`config.mk`:
```
export PLATFORM = asap7
export DESIGN_NAME = f_to_d_queue_flat
export DESIGN_NICKNAME = d
export VERILOG_FILES = /design/src/rtl/f_to_d_queue_pkg.sv /design/src/rtl/f_to_d_queue_if.sv /design/src/rtl/f_to_d_queue_storage.sv /design/src/rtl/f_to_d_queue.sv /design/src/flat_wrapper.sv
export SDC_FILE = /design/constraint.sdc
export NUM_CORES = 1
export LEC_CHECK = 0
export ABC_AREA = 1
export BUFFER_PORTS_ARGS = -buffer_cell BUFx2_ASAP7_75t_R
export CAP_MARGIN = 20
export CORE_MARGIN = 1
export CORE_UTILIZATION = 54
export CORNER = TC
export DETAILED_ROUTE_END_ITERATION = 7
export HOLD_SLACK_MARGIN = 3.0
export MAX_ROUTING_LAYER = M5
export PLACE_DENSITY = 0.79
export SLEW_MARGIN = 5
export SYNTH_ARGS = -nofsm -noshare
export SYNTH_HDL_FRONTEND = slang
export SYNTH_SLANG_ARGS = --single-unit
```
`constraint.sdc`:
```
# times in ps, capacitances in fF
create_clock -name clk -period 270 [get_ports clk]
set_input_delay 27 -clock clk [delete_from_list [all_inputs] [get_ports clk]]
set_output_delay 27 -clock clk [all_outputs]
set_load 5 [all_outputs]
```
`src/rtl/f_to_d_queue_pkg.sv`:
```
// Shared fetch/decode definitions: NOP encoding and fetch-bundle sizing.
package pipe_pkg;

  localparam int          DEF_XLEN    = 32;
  localparam int          DEF_PC_BITS = 12;
  localparam logic [31:0] NOP_INST    = 32'h2000_0000;

  // One queued fetch bundle: pc, inst, taken flag, target pc, link address.
  function automatic int fetch_bundle_w(input int pc_bits, input int xlen);
    return 2 * pc_bits + 2 * xlen + 1;
  endfunction

  localparam int FETCH_BUNDLE_W = fetch_bundle_w(DEF_PC_BITS, DEF_XLEN);

endpackage

```
`src/rtl/f_to_d_queue_if.sv`:
```
// Fetch-to-decode queue handshake bundle.
// master: fetch/decode side driving F_* and D_ready; slave: the queue itself.
interface f_to_d_queue_if
  import pipe_pkg::*;
#(
  parameter int XLEN    = DEF_XLEN,
  parameter int PC_BITS = DEF_PC_BITS,
  parameter int DEPTH   = 4
);

  logic                       F_valid;
  logic                       F_ready;
  logic [PC_BITS-1:0]         F_pc;
  logic [XLEN-1:0]            F_inst;
  logic                       F_BP_taken;
  logic [PC_BITS-1:0]         F_BP_target_pc;
  logic [XLEN-1:0]            F_link_addr;
  logic                       flush;
  logic                       D_ready;
  logic                       D_valid;
  logic [PC_BITS-1:0]         D_pc;
  logic [XLEN-1:0]            D_inst;
  logic                       D_BP_taken;
  logic [PC_BITS-1:0]         D_BP_target_pc;
  logic [XLEN-1:0]            D_link_addr;
  logic [$clog2(DEPTH+1)-1:0] count;

  modport master (
    output F_valid, F_pc, F_inst, F_BP_taken, F_BP_target_pc, F_link_addr,
    output flush, D_ready,
    input  F_ready, D_valid, D_pc, D_inst, D_BP_taken, D_BP_target_pc, D_link_addr,
    input  count
  );

  modport slave (
    input  F_valid, F_pc, F_inst, F_BP_taken, F_BP_target_pc, F_link_addr,
    input  flush, D_ready,
    output F_ready, D_valid, D_pc, D_inst, D_BP_taken, D_BP_target_pc, D_link_addr,
    output count
  );

endinterface

```
`src/rtl/f_to_d_queue_storage.sv`:
```
// Fetch-bundle register array: one synchronous write port, one async read port.
// Deliberately unreset; validity is tracked by the queue's count.
module fq_storage #(
  parameter  int WIDTH = 8,
  parameter  int DEPTH = 4,
  localparam int AW    = $clog2(DEPTH)
) (
  input  logic             clk,
  input  logic             we,
  input  logic [AW-1:0]    waddr,
  input  logic [WIDTH-1:0] wdata,
  input  logic [AW-1:0]    raddr,
  output logic [WIDTH-1:0] rdata
);

  logic [WIDTH-1:0] mem [DEPTH];

  // Write the pushed bundle into its slot.
  always_ff @(posedge clk) begin
    if (we) mem[waddr] <= wdata;
  end

  assign rdata = mem[raddr];

endmodule

```
`src/rtl/f_to_d_queue.sv`:
```
// Fetch-to-decode instruction queue: circular buffer with valid/ready on both
// sides, no fall-through, flush and reset clear pointers and occupancy only.
module f_to_d_queue
  import pipe_pkg::*;
#(
  parameter int              XLEN    = DEF_XLEN,
  parameter int              PC_BITS = DEF_PC_BITS,
  parameter int              DEPTH   = 4,
  parameter logic [XLEN-1:0] NOP     = XLEN'(NOP_INST)
) (
  input logic          clk,
  input logic          rst,
  f_to_d_queue_if.slave q
);

  localparam int              PTR_W = $clog2(DEPTH);
  localparam int              CNT_W = $clog2(DEPTH + 1);
  localparam int              BW    = fetch_bundle_w(PC_BITS, XLEN);
  localparam logic [CNT_W-1:0] FULL = CNT_W'(DEPTH);

  logic [PTR_W-1:0] wr_ptr;
  logic [PTR_W-1:0] rd_ptr;
  logic [CNT_W-1:0] count_r;
  logic             push;
  logic             pop;
  logic [BW-1:0]    wr_bundle;
  logic [BW-1:0]    rd_bundle;

  // Ready/valid come from registered occupancy only, so a full queue never
  // accepts even when the head leaves in the same cycle.
  assign q.F_ready = (count_r != FULL);
  assign q.D_valid = (count_r != '0);
  assign q.count   = count_r;

  assign push = q.F_valid & q.F_ready & ~q.flush;
  assign pop  = q.D_valid & q.D_ready & ~q.flush;

  assign wr_bundle = {q.F_pc, q.F_inst, q.F_BP_taken, q.F_BP_target_pc, q.F_link_addr};

  fq_storage #(
    .WIDTH (BW),
    .DEPTH (DEPTH)
  ) u_storage (
    .clk   (clk),
    .we    (push),
    .waddr (wr_ptr),
    .wdata (wr_bundle),
    .raddr (rd_ptr),
    .rdata (rd_bundle)
  );

  // Pointer and occupancy update; reset outranks flush, flush outranks traffic.
  always_ff @(posedge clk) begin
    if (rst || q.flush) begin
      wr_ptr  <= '0;
      rd_ptr  <= '0;
      count_r <= '0;
    end else begin
      if (push) wr_ptr <= wr_ptr + PTR_W'(1);
      if (pop)  rd_ptr <= rd_ptr + PTR_W'(1);
      case ({push, pop})
        2'b10:   count_r <= count_r + CNT_W'(1);
        2'b01:   count_r <= count_r - CNT_W'(1);
        default: count_r <= count_r;
      endcase
    end
  end

  // Present the head bundle, or a NOP with zeroed side fields when empty.
  always_comb begin
    q.D_pc           = '0;
    q.D_inst         = NOP;
    q.D_BP_taken     = 1'b0;
    q.D_BP_target_pc = '0;
    q.D_link_addr    = '0;
    if (q.D_valid) begin
      {q.D_pc, q.D_inst, q.D_BP_taken, q.D_BP_target_pc, q.D_link_addr} = rd_bundle;
    end
  end

endmodule

```
`src/flat_wrapper.sv`:
```
// flat-port wrapper written by rule: the top's interface ports become plain ports
module f_to_d_queue_flat import pipe_pkg::*;
#(
  parameter int              XLEN    = DEF_XLEN,
  parameter int              PC_BITS = DEF_PC_BITS,
  parameter int              DEPTH   = 4,
  parameter logic [XLEN-1:0] NOP     = XLEN'(NOP_INST)
)
  (clk, rst, q_F_valid, q_F_pc, q_F_inst, q_F_BP_taken, q_F_BP_target_pc, q_F_link_addr, q_flush, q_D_ready, q_F_ready, q_D_valid, q_D_pc, q_D_inst, q_D_BP_taken, q_D_BP_target_pc, q_D_link_addr, q_count);
  f_to_d_queue_if #(.XLEN(XLEN), .PC_BITS(PC_BITS), .DEPTH(DEPTH)) q_i ();
  input logic clk;
  input logic rst;
  input wire logic [$bits(q_i.F_valid)-1:0] q_F_valid;
  input wire logic [$bits(q_i.F_pc)-1:0] q_F_pc;
  input wire logic [$bits(q_i.F_inst)-1:0] q_F_inst;
  input wire logic [$bits(q_i.F_BP_taken)-1:0] q_F_BP_taken;
  input wire logic [$bits(q_i.F_BP_target_pc)-1:0] q_F_BP_target_pc;
  input wire logic [$bits(q_i.F_link_addr)-1:0] q_F_link_addr;
  input wire logic [$bits(q_i.flush)-1:0] q_flush;
  input wire logic [$bits(q_i.D_ready)-1:0] q_D_ready;
  output wire logic [$bits(q_i.F_ready)-1:0] q_F_ready;
  output wire logic [$bits(q_i.D_valid)-1:0] q_D_valid;
  output wire logic [$bits(q_i.D_pc)-1:0] q_D_pc;
  output wire logic [$bits(q_i.D_inst)-1:0] q_D_inst;
  output wire logic [$bits(q_i.D_BP_taken)-1:0] q_D_BP_taken;
  output wire logic [$bits(q_i.D_BP_target_pc)-1:0] q_D_BP_target_pc;
  output wire logic [$bits(q_i.D_link_addr)-1:0] q_D_link_addr;
  output wire logic [$bits(q_i.count)-1:0] q_count;
  assign q_i.F_valid = q_F_valid;
  assign q_i.F_pc = q_F_pc;
  assign q_i.F_inst = q_F_inst;
  assign q_i.F_BP_taken = q_F_BP_taken;
  assign q_i.F_BP_target_pc = q_F_BP_target_pc;
  assign q_i.F_link_addr = q_F_link_addr;
  assign q_i.flush = q_flush;
  assign q_i.D_ready = q_D_ready;
  assign q_F_ready = q_i.F_ready;
  assign q_D_valid = q_i.D_valid;
  assign q_D_pc = q_i.D_pc;
  assign q_D_inst = q_i.D_inst;
  assign q_D_BP_taken = q_i.D_BP_taken;
  assign q_D_BP_target_pc = q_i.D_BP_target_pc;
  assign q_D_link_addr = q_i.D_link_addr;
  assign q_count = q_i.count;
  f_to_d_queue #(.XLEN(XLEN), .PC_BITS(PC_BITS), .DEPTH(DEPTH), .NOP(NOP)) u_core (.clk(clk), .rst(rst), .q(q_i));
endmodule
```
`asap7_excerpts/config.mk`:
```
# From asap7/config.mk (excerpt)
# A value set with ?= is a default, which the design's own settings replace.
export DONT_USE_CELLS          = *x1p*_ASAP7* *xp*_ASAP7*
export DONT_USE_CELLS          += SDF* ICG*
export PLACE_DENSITY ?= 0.60
export MIN_ROUTING_LAYER       ?= M2
export MIN_CLK_ROUTING_LAYER   ?= M4
export MAX_ROUTING_LAYER       ?= M7
```
`asap7_excerpts/tech.lef`:
```
# From asap7/lef/asap7_tech_1x_201209.lef (excerpt)
LAYER M2
  TYPE ROUTING ;
  DIRECTION HORIZONTAL ;
  WIDTH 0.018 ;
  PITCH 0.045 0.036 ;
END M2
LAYER M3
  TYPE ROUTING ;
  DIRECTION VERTICAL ;
  PITCH 0.036 ;
  WIDTH 0.018 ;
END M3
LAYER M4
  TYPE ROUTING ;
  DIRECTION HORIZONTAL ;
  PITCH 0.048 ;
  WIDTH 0.024 ;
END M4
LAYER M5
  TYPE ROUTING ;
  DIRECTION VERTICAL ;
  PITCH 0.048 ;
  WIDTH 0.024 ;
END M5
LAYER M6
  TYPE ROUTING ;
  DIRECTION HORIZONTAL ;
  PITCH 0.064 ;
  WIDTH 0.032 ;
END M6
LAYER M7
  TYPE ROUTING ;
  DIRECTION VERTICAL ;
  PITCH 0.064 ;
  WIDTH 0.032 ;
  TYPE ROUTING ;
  DIRECTION VERTICAL ;
END M7
# From asap7/lef/asap7sc7p5t_28_R_1x_220121a.lef (excerpt)
SITE asap7sc7p5t
  CLASS CORE ;
  SIZE 0.054 BY 0.270 ;
END asap7sc7p5t
```
`asap7_excerpts/setRC.tcl`:
```
# From asap7/setRC.tcl (excerpt)
# kohm/um and fF/um, for estimates until the routed wires are extracted.
set_layer_rc -layer M2 -resistance 4.62311E-02 -capacitance 1.84542E-01
set_layer_rc -layer M3 -resistance 3.63251E-02 -capacitance 1.53955E-01
set_layer_rc -layer M4 -resistance 2.03083E-02 -capacitance 1.89434E-01
set_layer_rc -layer M5 -resistance 1.93005E-02 -capacitance 1.71593E-01
set_layer_rc -layer M6 -resistance 1.18619E-02 -capacitance 1.76146E-01
set_layer_rc -layer M7 -resistance 1.25311E-02 -capacitance 1.47030E-01
set_wire_rc -signal -resistance 3.23151E-02 -capacitance 1.73323E-01
set_wire_rc -clock -resistance 5.13971E-02 -capacitance 1.44549E-01
```
`asap7_excerpts/cells.lib`:
```
/* Parts of the Liberty data used for synthesis and timing (excerpt, values as in the source).
   Cells: for some kinds of gate, the type with the most instances after synthesis of the first run.
   It also covers part of the worst setup path after layout of the first run. Some of that path's
   arcs have their delay table, with only the index points near the path's slews and loads. Units
   and nominal conditions, the same in each file, are given once. Other cells, attributes and tables
   are omitted. */
/* asap7/lib/NLDM/asap7sc7p5t_AO_RVT_TT_nldm_211120.lib.gz */
library (asap7sc7p5t_AO_RVT_TT_nldm_211120) {
  delay_model : table_lookup;
  capacitive_load_unit (1,ff);
  leakage_power_unit : "1pW";
  time_unit : "1ps";
  voltage_unit : "1V";
  nom_temperature : 25;
  nom_voltage : 0.7;
  operating_conditions (PVT_0P7V_25C) {
    process : 1;
    temperature : 25;
    voltage : 0.7;
  }
  lu_table_template (delay_template_7x7_x1) {
    variable_1 : input_net_transition;
    variable_2 : total_output_net_capacitance;
  }
  cell (AO21x1_ASAP7_75t_R) {
    area : 0.08748;
    leakage_power () {
      value : 121.333;
    }
    pin (Y) {
      direction : output;
      function : "(A1 * A2) + (B)";
      timing () {
        related_pin : "A2";
        timing_sense : positive_unate;
        timing_type : combinational;
        cell_fall (delay_template_7x7_x1) {
          index_1 ("40, 80");
          index_2 ("0.72, 1.44, 2.88, 5.76");
          values ( \
            "28.2761, 31.4172, 36.8163, 46.514", \
            "35.1346, 38.3814, 43.853, 53.7463" \
          );
        }
      }
    }
    pin (A1) {
      direction : input;
      capacitance : 0.556025;
    }
    pin (A2) {
      direction : input;
      capacitance : 0.57002;
    }
    pin (B) {
      direction : input;
      capacitance : 0.570737;
    }
  }
  cell (AOI21x1_ASAP7_75t_R) {
    area : 0.11664;
    pin (Y) {
      direction : output;
      function : "(!A1 * !B) + (!A2 * !B)";
      timing () {
        related_pin : "A2";
        timing_sense : negative_unate;
        timing_type : combinational;
        cell_rise (delay_template_7x7_x1) {
          index_1 ("10, 20, 40");
          index_2 ("0.72, 1.44, 2.88");
          values ( \
            "11.6247, 14.4887, 20.0967", \
            "14.1163, 17.1697, 22.8172", \
            "17.6764, 21.3561, 27.8388" \
          );
        }
      }
    }
    pin (A1) {
      direction : input;
      capacitance : 1.11252;
    }
    pin (A2) {
      direction : input;
      capacitance : 0.963289;
    }
    pin (B) {
      direction : input;
      capacitance : 1.13437;
    }
  }
}
/* asap7/lib/NLDM/asap7sc7p5t_INVBUF_RVT_TT_nldm_220122.lib.gz */
library (asap7sc7p5t_INVBUF_RVT_TT_nldm_211120) {
  lu_table_template (delay_template_7x7_x1) {
    variable_1 : input_net_transition;
    variable_2 : total_output_net_capacitance;
  }
  cell (BUFx2_ASAP7_75t_R) {
    area : 0.0729;
    pin (Y) {
      direction : output;
      function : "A";
      timing () {
        related_pin : "A";
        timing_sense : positive_unate;
        timing_type : combinational;
        cell_rise (delay_template_7x7_x1) {
          index_1 ("10, 20, 40");
          index_2 ("2.88, 5.76, 11.52");
          values ( \
            "22.2233, 28.3809, 39.8884", \
            "25.515, 31.5351, 43.0399", \
            "31.04, 37.1229, 48.6769" \
          );
        }
      }
    }
    pin (A) {
      direction : input;
      capacitance : 0.534279;
    }
  }
  cell (BUFx3_ASAP7_75t_R) {
    area : 0.08748;
    pin (Y) {
      direction : output;
      function : "A";
      timing () {
        related_pin : "A";
        timing_sense : positive_unate;
        timing_type : combinational;
        cell_fall (delay_template_7x7_x1) {
          index_1 ("5, 10, 20");
          index_2 ("11.52, 23.04");
          values ( \
            "29.2754, 41.9648", \
            "30.9962, 43.6936", \
            "34.4761, 47.1618" \
          );
        }
      }
    }
    pin (A) {
      direction : input;
      capacitance : 0.62959;
    }
  }
  cell (BUFx6f_ASAP7_75t_R) {
    area : 0.1458;
    pin (Y) {
      direction : output;
      function : "A";
      timing () {
        related_pin : "A";
        timing_sense : positive_unate;
        timing_type : combinational;
        cell_fall (delay_template_7x7_x1) {
          index_1 ("10, 20, 40");
          index_2 ("5.76, 11.52, 23.04");
          values ( \
            "19.9362, 23.7036, 30.4251", \
            "23.4789, 27.2467, 33.9522", \
            "29.6023, 33.501, 40.2615" \
          );
        }
      }
    }
    pin (A) {
      direction : input;
      capacitance : 1.20287;
    }
  }
}
/* asap7/lib/NLDM/asap7sc7p5t_OA_RVT_TT_nldm_211120.lib.gz */
library (asap7sc7p5t_OA_RVT_TT_nldm_211120) {
  cell (OA21x2_ASAP7_75t_R) {
    area : 0.10206;
    leakage_power () {
      value : 177.822;
    }
    pin (Y) {
      direction : output;
      function : "(A1 * B) + (A2 * B)";
    }
    pin (A1) {
      direction : input;
      capacitance : 0.554684;
    }
    pin (A2) {
      direction : input;
      capacitance : 0.584891;
    }
    pin (B) {
      direction : input;
      capacitance : 0.572654;
    }
  }
}
/* asap7/lib/NLDM/asap7sc7p5t_SEQ_RVT_TT_nldm_220123.lib */
library (asap7sc7p5t_SEQ_RVT_TT_nldm_220123) {
  lu_table_template (delay_template_7x7) {
    variable_1 : input_net_transition;
    variable_2 : total_output_net_capacitance;
  }
  cell (DFFHQNx1_ASAP7_75t_R) {
    area : 0.2916;
    leakage_power () {
      value : 229.737;
    }
    pin (QN) {
      direction : output;
      function : "IQN";
    }
    pin (CLK) {
      direction : input;
      capacitance : 0.474736;
    }
    pin (D) {
      direction : input;
      capacitance : 0.558822;
    }
    ff (IQN,IQNN) {
      clocked_on : "CLK";
      next_state : "!D";
    }
  }
  cell (DFFHQNx3_ASAP7_75t_R) {
    area : 0.32076;
    pin (QN) {
      direction : output;
      function : "IQN";
      timing () {
        related_pin : "CLK";
        timing_sense : non_unate;
        timing_type : rising_edge;
        cell_fall (delay_template_7x7) {
          index_1 ("10, 20, 40");
          index_2 ("2.88, 5.76");
          values ( \
            "72.3184, 80.1993", \
            "75.6469, 83.527", \
            "81.3386, 89.2178" \
          );
        }
      }
    }
    pin (CLK) {
      direction : input;
      capacitance : 0.475262;
    }
    pin (D) {
      direction : input;
      capacitance : 0.55868;
    }
    ff (IQN,IQNN) {
      clocked_on : "CLK";
      next_state : "!D";
    }
  }
}
/* asap7/lib/NLDM/asap7sc7p5t_SIMPLE_RVT_TT_nldm_211120.lib.gz */
library (asap7sc7p5t_SIMPLE_RVT_TT_nldm_211120) {
  cell (NAND2x1_ASAP7_75t_R) {
    area : 0.08748;
    leakage_power () {
      value : 91.2355;
    }
    pin (Y) {
      direction : output;
      function : "(!A) + (!B)";
    }
    pin (A) {
      direction : input;
      capacitance : 0.990183;
    }
    pin (B) {
      direction : input;
      capacitance : 0.990331;
    }
  }
}
```
; ---- Cells and area after synthesis of the first run, for the excerpt's cell types
[synth_cells_by_type]
columns = cell, n, area_um2
row1 = DFFHQNx1, 365, 106.434
row2 = OA21x2, 363, 37.048
row3 = NAND2x1, 362, 31.668
row4 = AO21x1, 353, 30.880
row5 = BUFx2, 92, 6.707
row6 = AOI21x1, 91, 10.614
row7 = BUFx3, 30, 2.624
row8 = BUFx6f, 16, 2.333
row9 = types not in the excerpt (16), 53, 5.642
row10 = total, 1725, 233.951

; ---- Worst setup path after layout of the first run, arc by arc
; With extracted wires. A load is pins plus wire; the timer also models wire resistance, so a delay can differ from the table's value at that load.
[layout_path_start]
path_kind = register to output
launch_clock_arrival_ps = 101.0
[layout_arcs]
columns = cell, pins, edges, input_wire_delay_ps, input_transition_ps, load_cap_fF, arc_delay_ps
row1 = DFFHQNx3, CLK->QN, rise->fall, 0.0, 15.3, 3.72, 76.3
row2 = BUFx6f, A->Y, fall->fall, 0.2, 34.3, 6.08, 27.9
row3 = BUFx6f, A->Y, fall->fall, 0.2, 12.6, 11.01, 23.5
row4 = BUFx3, A->Y, fall->fall, 0.8, 18.9, 13.75, 34.8
row5 = AO21x1, A2->Y, fall->fall, 3.8, 40.1, 1.56, 31.8
row6 = AOI21x1, A2->Y, fall->rise, 0.2, 16.2, 1.07, 14.6
row7 = BUFx2, A->Y, rise->rise, 0.1, 17.2, 5.41, 29.3
[layout_capture]
arrival_ps = 345.7
t_required_ps = 243.0
path_slack_ps = -102.7

==> results_dict.tcl, run 1 <==
set metrics [dict create \
    outcome "finished with violations" \
    failed_checks "setup timing" \
    yosysUniqueCellTypes 24 \
    grt_pass1_vias 16900 \
    synth_top_cell_area_share 0.455 \
    hpwl_um 3140 \
    root_buffer "BUFx4" \
    ir_drop_mv 6.72 \
    fin_crit_sh 1.38 \
    skew_ps 6.71 \
    initial_core_util 0.550 \
    holdPathStages 7 \
    clock_latency_ps 101 \
    nets 2400 \
    hold_viol_final 0 \
    yosys.cell_count.top_type "DFFHQNx1" \
    grt_pass1_wl_um 8340 \
    postRouteAntennaNets 0 \
    worst_slack_ps -103 \
    cts_sinks 365 \
    coreArea_sq_um 426 \
    cts_tree "built" \
    yosysWarnings 1 \
    num_vias 18000 \
    timing.rr.start "u_core.q.count[0]" \
    ios 188 \
    yosysTopAreaCell "DFFHQNx1" \
    syn_area_sq_um 234 \
    drt_iter0_markers 381 \
    placed_cells 2028 \
    fin_cells 2492 \
    io_buffers 187 \
    syn_nets 1819 \
    rsz0062_at_grt "yes" \
    synthCells 1725 \
    grt_usage 0.154 \
    drive_gt1_frac 0.489 \
    critPathRequiredTime_ps 243 \
    wl_per_cell_um 2.12 \
    tightest_slew_ps 90.3 \
    p_leak_nw 315 \
    critical_path.most_common_cell "BUFx6f" \
    setup_viol 442 \
    seq_area_frac_synth 0.455 \
    die_y_um 22.8 \
    worst-path-max-fanout 17 \
    grt_start_max_net_pins 54 \
    dieWidth_um 22.8 \
    hold_path.class "input port to flop" \
    gp_congestion 0.596 \
    drt_pass1_iterations 4 \
    cpPeakStageDelay_ps 76 \
    powerDensity_nw_per_um2 13600 \
    gr-total-overflow 0 \
    htree_levels 2 \
    min_from "q_D_ready" \
    crit_path_cell_trace "BUFx6f -> BUFx6f -> BUFx3 -> AO21x1 -> AOI21x1 -> BUFx2" \
    period_minus_slack_ps 373 \
    synth-seq-cells 365 \
    cp.arrival_ps 346 \
    drv_slew 0 \
    ctsLongestPathBuffers 3 \
    vias_per_cell 7.22 \
    synth_top_flop_cell "DFFHQNx1" \
    max-slew-margin-rel 0.718 \
    start_kind "flop" \
    path_clk_slew_ps 15 \
    postSynthAreaPerCell_sq_um 0.136 \
    crit_type "flop to primary output" \
    rr_endpoint "u_core.u_storage.mem[3][15]" \
    worstRegToRegCells 7 \
    final_util 0.698 \
    worstSetupEndpointType "primary output" \
    slowest_stage "DFFHQNx3" \
    maxCapViolCount 0 \
    n_antenna_cell 0 \
    cts_buffers 44 \
    area_growth_pct 26.9 \
    synthTopCellsByCount "365 x DFFHQNx1, 363 x OA21x2, 362 x NAND2x1" \
    max_freq_mhz 2680 \
    synth_area_leaders "DFFHQNx1 45%, OA21x2 16%, NAND2x1 14%" \
    synthArstFlopShare 0 \
    drc 0 \
    r2r_slack_ps -25 \
    rows 76 \
    design.die.area_sq_um 520 \
    totalWireLength_um 5290 \
]
-- metal layers --
metal | GRT usage | wire length [um] | up-vias | share of wire
M7 | - | 0 | - | 0
M6 | - | 0 | 0 | 0
M5 | 0.0291 | 162 | 0 | 0.031
M4 | 0.0212 | 468 | 174 | 0.088
M3 | 0.251 | 2690 | 1089 | 0.51
M2 | 0.271 | 1970 | 9710 | 0.37
M1 | - | - | 7029 | -
-- worst max-delay path, delay by kind of cell (launching register included) --
kind	cells	cell delay [ps]
flops	1	76
compound gates	2	46
buf+inv	4	115
-- layout by cell type, fill, tap and decap left out, types with 2 or more instances in the layout --
cell and count:
BUFx2 505, OA21x2 363, DFFHQNx1 363, NAND2x1 362
AO21x1 353, BUFx3 94, AOI21x1 91, BUFx6f 72
BUFx8 40, BUFx12f 20, BUFx4f 16, INVx1 11
OAI21x1 7, NAND2x2 5, BUFx4 5, NOR2x1 4
BUFx10 4, INVx3 3, NOR2x2 3, INVx4 2
INVx5 2, AND3x1 2, XOR2x2 2, AND2x2 2
-- logic make-up after synthesis --
group | share of synthesized area
buffers and inverters | 0.0588
AOI/OAI and AO/OA | 0.339
xor gates and xnor gates | 0.00206
DFF | 0.455
and+or+nand+nor | 0.145
-- power breakdown --
group	leakage (nW)	internal [W]	switching, W
logic	220	0.000441	0.000286
clock network	14.4	0.000736	0.000575
registers	80.2	0.00188	0.000120
-- flip-flops by register name, summed over array words and instances (netlist names), named ones only --
register              count
u_core.u_storage.mem    356
u_core.rd_ptr             2
u_core.wr_ptr             2
u_core.q.count            3
-- per-stage QoR --
stage | cell area (sq um) | worst slack, ps | TNS (ps) | hold WS, ps | power [W]
after floorplan | 234 | 0.520 | 0 | 37.8 | 0.00254
after global placement | 253 | -1.61 | -1.83 | 59.3 | 0.00265
after CTS | 294 | -106 | -11916 | 3.79 | 0.00403
after global routing | 297 | -121 | -18160 | 9.53 | 0.00413
final | 297 | -103 | -12805 | 18.4 | 0.00404
after detailed placement | 253 | -5.98 | -45.7 | 59.4 | 0.00266
-- how the worst max path moves through the flow --
stage / to / slack (ps) / from / depth (start not counted)
2_1_floorplan: u_core.wr_ptr[1] / 0.5 / u_core.q.count[1] / 7
3_3_place_gp: q_D_inst[26] / -2 / flop / 6
3_5_place_dp: u_core.u_storage.mem[1][4] / -6 / u_core.q.count[2] / 6
4_1_cts: q_D_inst[28] / -106 / flop / 6
5_1_grt: q_D_BP_target_pc[7] / -121 / flop / 7
6_report: q_D_inst[19] / -103 / flop / 6
-- timing repair --
item / CTS / global route
setup buffers: 3 / 5
endpoints found under the setup margin: 158 / 445
resized for setup: 88 / 54
cloned: 1 / 6
pin swaps: 6 / 4
endpoints found under the hold margin: 365 / 1
hold buffers: 369 / 1
-- area by class of cell --
| type | count | area, sq um |
|---|---|---|
| clock inverter | 3 | 0.248 |
| fill | 1840 | 129 |
| clock buffer | 77 | 10.9 |
| multi-input combinational | 1199 | 114 |
| inverter | 17 | 1.04 |
| sequential | 365 | 106 |
| timing repair buffer | 679 | 60.1 |
| tap | 152 | 4.43 |
(Power assumes the default switching activity.)
==> run 2: changes to the inputs <==
--- a/config.mk
+++ b/config.mk
@@ -6,15 +6,15 @@
 export NUM_CORES = 1
 export LEC_CHECK = 0
 export ABC_AREA = 1
-export BUFFER_PORTS_ARGS = -buffer_cell BUFx2_ASAP7_75t_R
+export BUFFER_PORTS_ARGS = -buffer_cell BUFx3_ASAP7_75t_R
 export CAP_MARGIN = 20
 export CORE_MARGIN = 1
-export CORE_UTILIZATION = 54
+export CORE_UTILIZATION = 60
 export CORNER = TC
 export DETAILED_ROUTE_END_ITERATION = 7
 export HOLD_SLACK_MARGIN = 3.0
 export MAX_ROUTING_LAYER = M5
-export PLACE_DENSITY = 0.79
+export PLACE_DENSITY = 0.83
 export SLEW_MARGIN = 5
 export SYNTH_ARGS = -nofsm -noshare
 export SYNTH_HDL_FRONTEND = slang
==> constraint.sdc (replaced) <==
# times in ps, capacitances in fF
create_clock -name clk -period 440 [get_ports clk]
set_input_delay 44 -clock clk [delete_from_list [all_inputs] [get_ports clk]]
set_output_delay 44 -clock clk [all_outputs]
set_load 5 [all_outputs]
==> run 2 against run 1 <==
Effect of this change:
- cell count is 5.3% lower
- the run still ends with setup timing unresolved
- critical endpoint is now q_D_inst[18]
- critical path type unchanged
- cell area is 5.3% lower
- utilization is 3.6 points higher
- total power is 41% lower
==> results_dict.tcl, run 2 (synthesis gave the netlist of run 1 again) <==
set metrics [dict create \
    outcome "finished with violations" \
    failed_checks "setup timing" \
    ctsLongestPathBuffers 3 \
    max_freq_mhz 2160 \
    start_kind "flop" \
    setup_viol 35 \
    period_minus_slack_ps 464 \
    wl_m4_um 465 \
    worstSetupEndpointType "primary output" \
    n_fill_cell 1671 \
    cp_top_family "compound AO/OA/AOI/OAI gates" \
    gp_congestion 0.580 \
    worst_slack_ps -23.7 \
    top_register "u_core.u_storage.mem" \
    post-cts-setup-buffers 0 \
    wl_m3_um 2460 \
    crit_path_cell_trace "BUFx8 -> AO21x1 -> AO21x1 -> AOI21x1 -> BUFx3" \
    power.total_w 0.00240 \
    nets 2288 \
    drt_pass1_iterations 4 \
    area_growth_pct 20.2 \
    drv_slew 0 \
    clock_latency_ps 98 \
    path_clk_slew_ps 16 \
    cp.arrival_ps 420 \
    coreArea_sq_um 383 \
    grt_most_used_layer "M2" \
    m2_usage 0.290 \
    ir_drop_mv 3.04 \
    tns_ps -331 \
    grt_pass1_vias 16400 \
    drc 0 \
    num_vias 17400 \
    totalWireLength_um 4910 \
    m2_length_um 1830 \
    cts_tree "built" \
    cts_sinks 365 \
    largest_register_ffs 356 \
    multi_input_area_sq_um 114 \
    m3_usage 0.259 \
    drt_iter0_markers 402 \
    max-slew-margin-rel 0.0713 \
    wl_per_cell_um 2.08 \
    die_y_um 21.7 \
    drive_gt1_frac 0.460 \
    cts_buffers 43 \
    grtUsagem4 0.0236 \
    n_antenna_cell 0 \
    maxCapViolCount 0 \
    tightest_slew_ps 297 \
    initial_core_util 0.611 \
    fin_crit_sh 1.05 \
    cpPeakStageDelay_ps 78 \
    design.die.area_sq_um 473 \
    hold_viol_final 0 \
    postRouteAntennaNets 0 \
    grt_pass1_wl_um 7960 \
    crit_buf_inv 2 \
    vias_per_cell 7.35 \
    worst-path-max-fanout 107 \
    final_util 0.734 \
    p_leak_nw 282 \
    skew_ps 5.75 \
    io_buffers 187 \
    powerDensity_nw_per_um2 8530 \
    regArea_sq_um 106 \
    mostFrequentLayoutCells "366 x BUFx2, 363 x OA21x2, 363 x DFFHQNx1" \
    htree_levels 2 \
    grt_start_max_net_pins 108 \
    rsz0062_at_grt "yes" \
    grt_usage 0.161 \
    critPathRequiredTime_ps 396 \
    hpwl_um 2720 \
    dieWidth_um 21.7 \
    gr-total-overflow 0 \
    layout.cells.most_common "BUFx2" \
    ios 188 \
    rows 72 \
    root_buffer "BUFx4" \
    hold_path.class "input port to flop" \
    crit_type "flop to primary output" \
    critical_path.most_common_cell "AO21x1" \
    slowest_stage "DFFHQNx3" \
]
## run 2: worst paths after layout
path,from,to,slack [ps],depth (start not counted)
max,flop,q_D_inst[18],-24,5
min,q_F_valid,u_core.q.count[1],11,6
min reg2reg,u_core.u_storage.mem[3][39],u_core.u_storage.mem[3][39],65,2
max reg2reg,u_core.q.count[0],u_core.u_storage.mem[0][26],28,8
## run 2: repair_timing
item                       4_1_cts  5_1_grt
resized for setup                0        5
hold endpoints to repair       365       41
setup endpoints to repair        0       49
hold buffers                   341       11
## run 2: report_power, final
group	total (W)	internal, W	switching (W)
Sequential	0.00122	0.00115	0.0000722
Combinational	0.000442	0.000270	0.000172
Clock	0.000733	0.000400	0.000334
## run 2: per-stage QoR
| step | instance area [sq um] | hold WS, ps | worst slack [ps] | cells |
|---|---|---|---|---|
| floorplan | 234 | 54.8 | 139 | 1725 |
| global placement | 246 | 62.2 | 91.6 | 1941 |
| detailed placement | 246 | 63.6 | 87.4 | 1941 |
| CTS | 280 | 3.02 | 0.892 | 2350 |
| global route | 281 | 5.03 | -11.3 | 2361 |
| finish | 281 | 11.1 | -23.7 | 2361 |
## run 2: layout make-up
type                    instances  share of cell area
clock buffers                  68              0.0344
flip-flops and latches        365               0.378
well taps                     144              0.0149
inverters                      17             0.00306
repair buffers                568               0.165
multi-input cells            1199               0.404
## run 2: tightest hold or removal path: stages
cell	delay (ps)
BUFx3	14
NAND2x2	8
AOI21x1	17
NOR3x1	16
OAI21x1	14
AOI21x1	8
## run 2: layer usage
layer | vias to the layer above | share of wire
M3 | 1067 | 0.50
M4 | 159 | 0.095
M2 | 9335 | 0.37
M5 | 0 | 0.032
M6 | 0 | 0
M7 | - | 0
M1 | 6794 | -
==> run 3: changes to the inputs <==
--- a/config.mk
+++ b/config.mk
@@ -6,15 +6,15 @@
 export NUM_CORES = 1
 export LEC_CHECK = 0
 export ABC_AREA = 1
-export BUFFER_PORTS_ARGS = -buffer_cell BUFx3_ASAP7_75t_R
 export CAP_MARGIN = 20
 export CORE_MARGIN = 1
 export CORE_UTILIZATION = 60
 export CORNER = TC
 export DETAILED_ROUTE_END_ITERATION = 7
+export DONT_BUFFER_PORTS = 1
 export HOLD_SLACK_MARGIN = 3.0
 export MAX_ROUTING_LAYER = M5
-export PLACE_DENSITY = 0.83
+export PLACE_DENSITY = 0.78
 export SLEW_MARGIN = 5
 export SYNTH_ARGS = -nofsm -noshare
 export SYNTH_HDL_FRONTEND = slang
==> constraint.sdc (replaced) <==
# times in ps, capacitances in fF
create_clock -name clk -period 480 [get_ports clk]
set_input_delay 48 -clock clk [delete_from_list [all_inputs] [get_ports clk]]
set_output_delay 48 -clock clk [all_outputs]
set_load 5 [all_outputs]
==> run 3 against run 2 <==
Effect of this change:
- the flow finishes with violations (slew limit, setup timing)
- clock power fell by 8.0%
- via count shrank 1.7%
- highest routed layer unchanged
- total power down 8.9%
==> results_dict.tcl, run 3 (synthesis gave the netlist of run 1 again) <==
set metrics [dict create \
    mostFrequentLayoutCells "469 x BUFx2, 363 x OA21x2, 363 x DFFHQNx1" \
    crit_type "flop to primary output" \
    cts_buffers 43 \
    path_clk_slew_ps 15 \
    cts.repair.resized 0 \
    failed_checks "slew limit, setup timing" \
    io_buffers 0 \
    wl_m3_um 2430 \
    skew_ps 6.00 \
    ios 188 \
    initial_core_util 0.611 \
    nets 2202 \
    clock_latency_ps 99 \
    largest_register_ffs 356 \
    num_vias 17100 \
    gr-total-overflow 0 \
    layout.cells.most_common "BUFx2" \
    cts_tree "built" \
    holdPathStages 4 \
    n_antenna_cell 0 \
    coreArea_sq_um 383 \
    ctsLongestPathBuffers 3 \
    wl_per_cell_um 2.17 \
    critPathRequiredTime_ps 432 \
    multi_input_area_sq_um 114 \
    htree_levels 2 \
    fin_crit_sh 1.06 \
    setup_viol 19 \
    drc 0 \
    design.die.area_sq_um 473 \
    period_minus_slack_ps 507 \
    top_register "u_core.u_storage.mem" \
    tightest_slew_ps 365 \
    wl_m4_um 537 \
    regArea_sq_um 106 \
    worstSetupEndpointType "primary output" \
    drt_pass1_iterations 4 \
    ir_drop_mv 2.76 \
    post-cts-setup-buffers 0 \
    power.total_w 0.00219 \
    cp.arrival_ps 459 \
    worst-path-max-fanout 177 \
    n_fill_cell 1674 \
    p_leak_nw 263 \
    tns_ps -414 \
    vias_per_cell 7.49 \
    max-slew-margin-rel -0.140 \
    postRouteAntennaNets 0 \
    drt_iter0_markers 421 \
    rows 72 \
    drv_slew 40 \
    hpwl_um 2680 \
    cts_sinks 365 \
    grt_usage 0.160 \
    m2_length_um 1810 \
    grt_start_max_net_pins 178 \
    cts_hold_buffers 367 \
    maxCapViolCount 0 \
    outcome "finished with violations" \
    grt_pass1_wl_um 7810 \
    start_kind "flop" \
    worstRegToRegCells 8 \
    totalWireLength_um 4950 \
    hold_path.class "input port to flop" \
    die_y_um 21.7 \
    area_growth_pct 16.4 \
    hold_viol_final 0 \
    root_buffer "BUFx4" \
    fin_hold_ws_ps 11.8 \
    drive_gt1_frac 0.438 \
    grt_pass1_vias 15600 \
    dieWidth_um 21.7 \
    powerDensity_nw_per_um2 8030 \
    gp_congestion 0.584 \
    max_freq_mhz 1970 \
    r2r_slack_ps 73 \
    worst_slack_ps -27.5 \
]
run 3: cell count changes in the layout (fill, tap and decap cells not counted), sizes merged:
cell and delta:
BUF -84
run 3: worst paths after layout:
path | end | startpoint
min reg2reg | u_core.u_storage.mem[3][83] | u_core.u_storage.mem[3][83]
max reg2reg | u_core.u_storage.mem[3][62] | u_core.q.count[0]
min | u_core.u_storage.mem[0][48] | q_F_inst[3]
max | q_D_link_addr[31] | flop
run 3: final cells by class:
type                       instances  share of cell area
multi-input combinational       1199               0.418
timing repair buffer             482               0.137
sequential                       365               0.391
tap                              144              0.0154
clock buffer                      70              0.0359
inverter                          17             0.00316
run 3: stage by stage:
step                std cells  setup slack (ps)  utilization  cell area, sq um
floorplan                1725               175            -               234
global placement         1755               142        0.599               230
detailed placement       1755               136        0.599               230
CTS                      2192              49.6        0.694               266
global route             2277             -27.2        0.711               272
finish                   2277             -27.5        0.711               272
run 3: per-layer routing:
layer / global-route usage / share of wire / up-vias
M4: 0.0350 / 0.11 / 196
M7: - / 0 / -
M2: 0.279 / 0.37 / 9095
M3: 0.255 / 0.49 / 1150
M1: - / - / 6624
M5: 0.0314 / 0.035 / 0
M6: - / 0 / 0
run 3: where the power goes:
| group | internal [W] | total [W] | switching (W) |
|---|---|---|---|
| clock network | 0.000368 | 0.000674 | 0.000306 |
| registers | 0.00106 | 0.00112 | 0.0000663 |
| logic | 0.000232 | 0.000389 | 0.000157 |
| total | 0.00166 | 0.00219 | 0.000529 |
run 3: critical path, stage by stage (launching register included):
cell	delay, ps
DFFHQNx3	77
BUFx10	49
AO21x1	60
AO21x1	29
AOI21x1	32
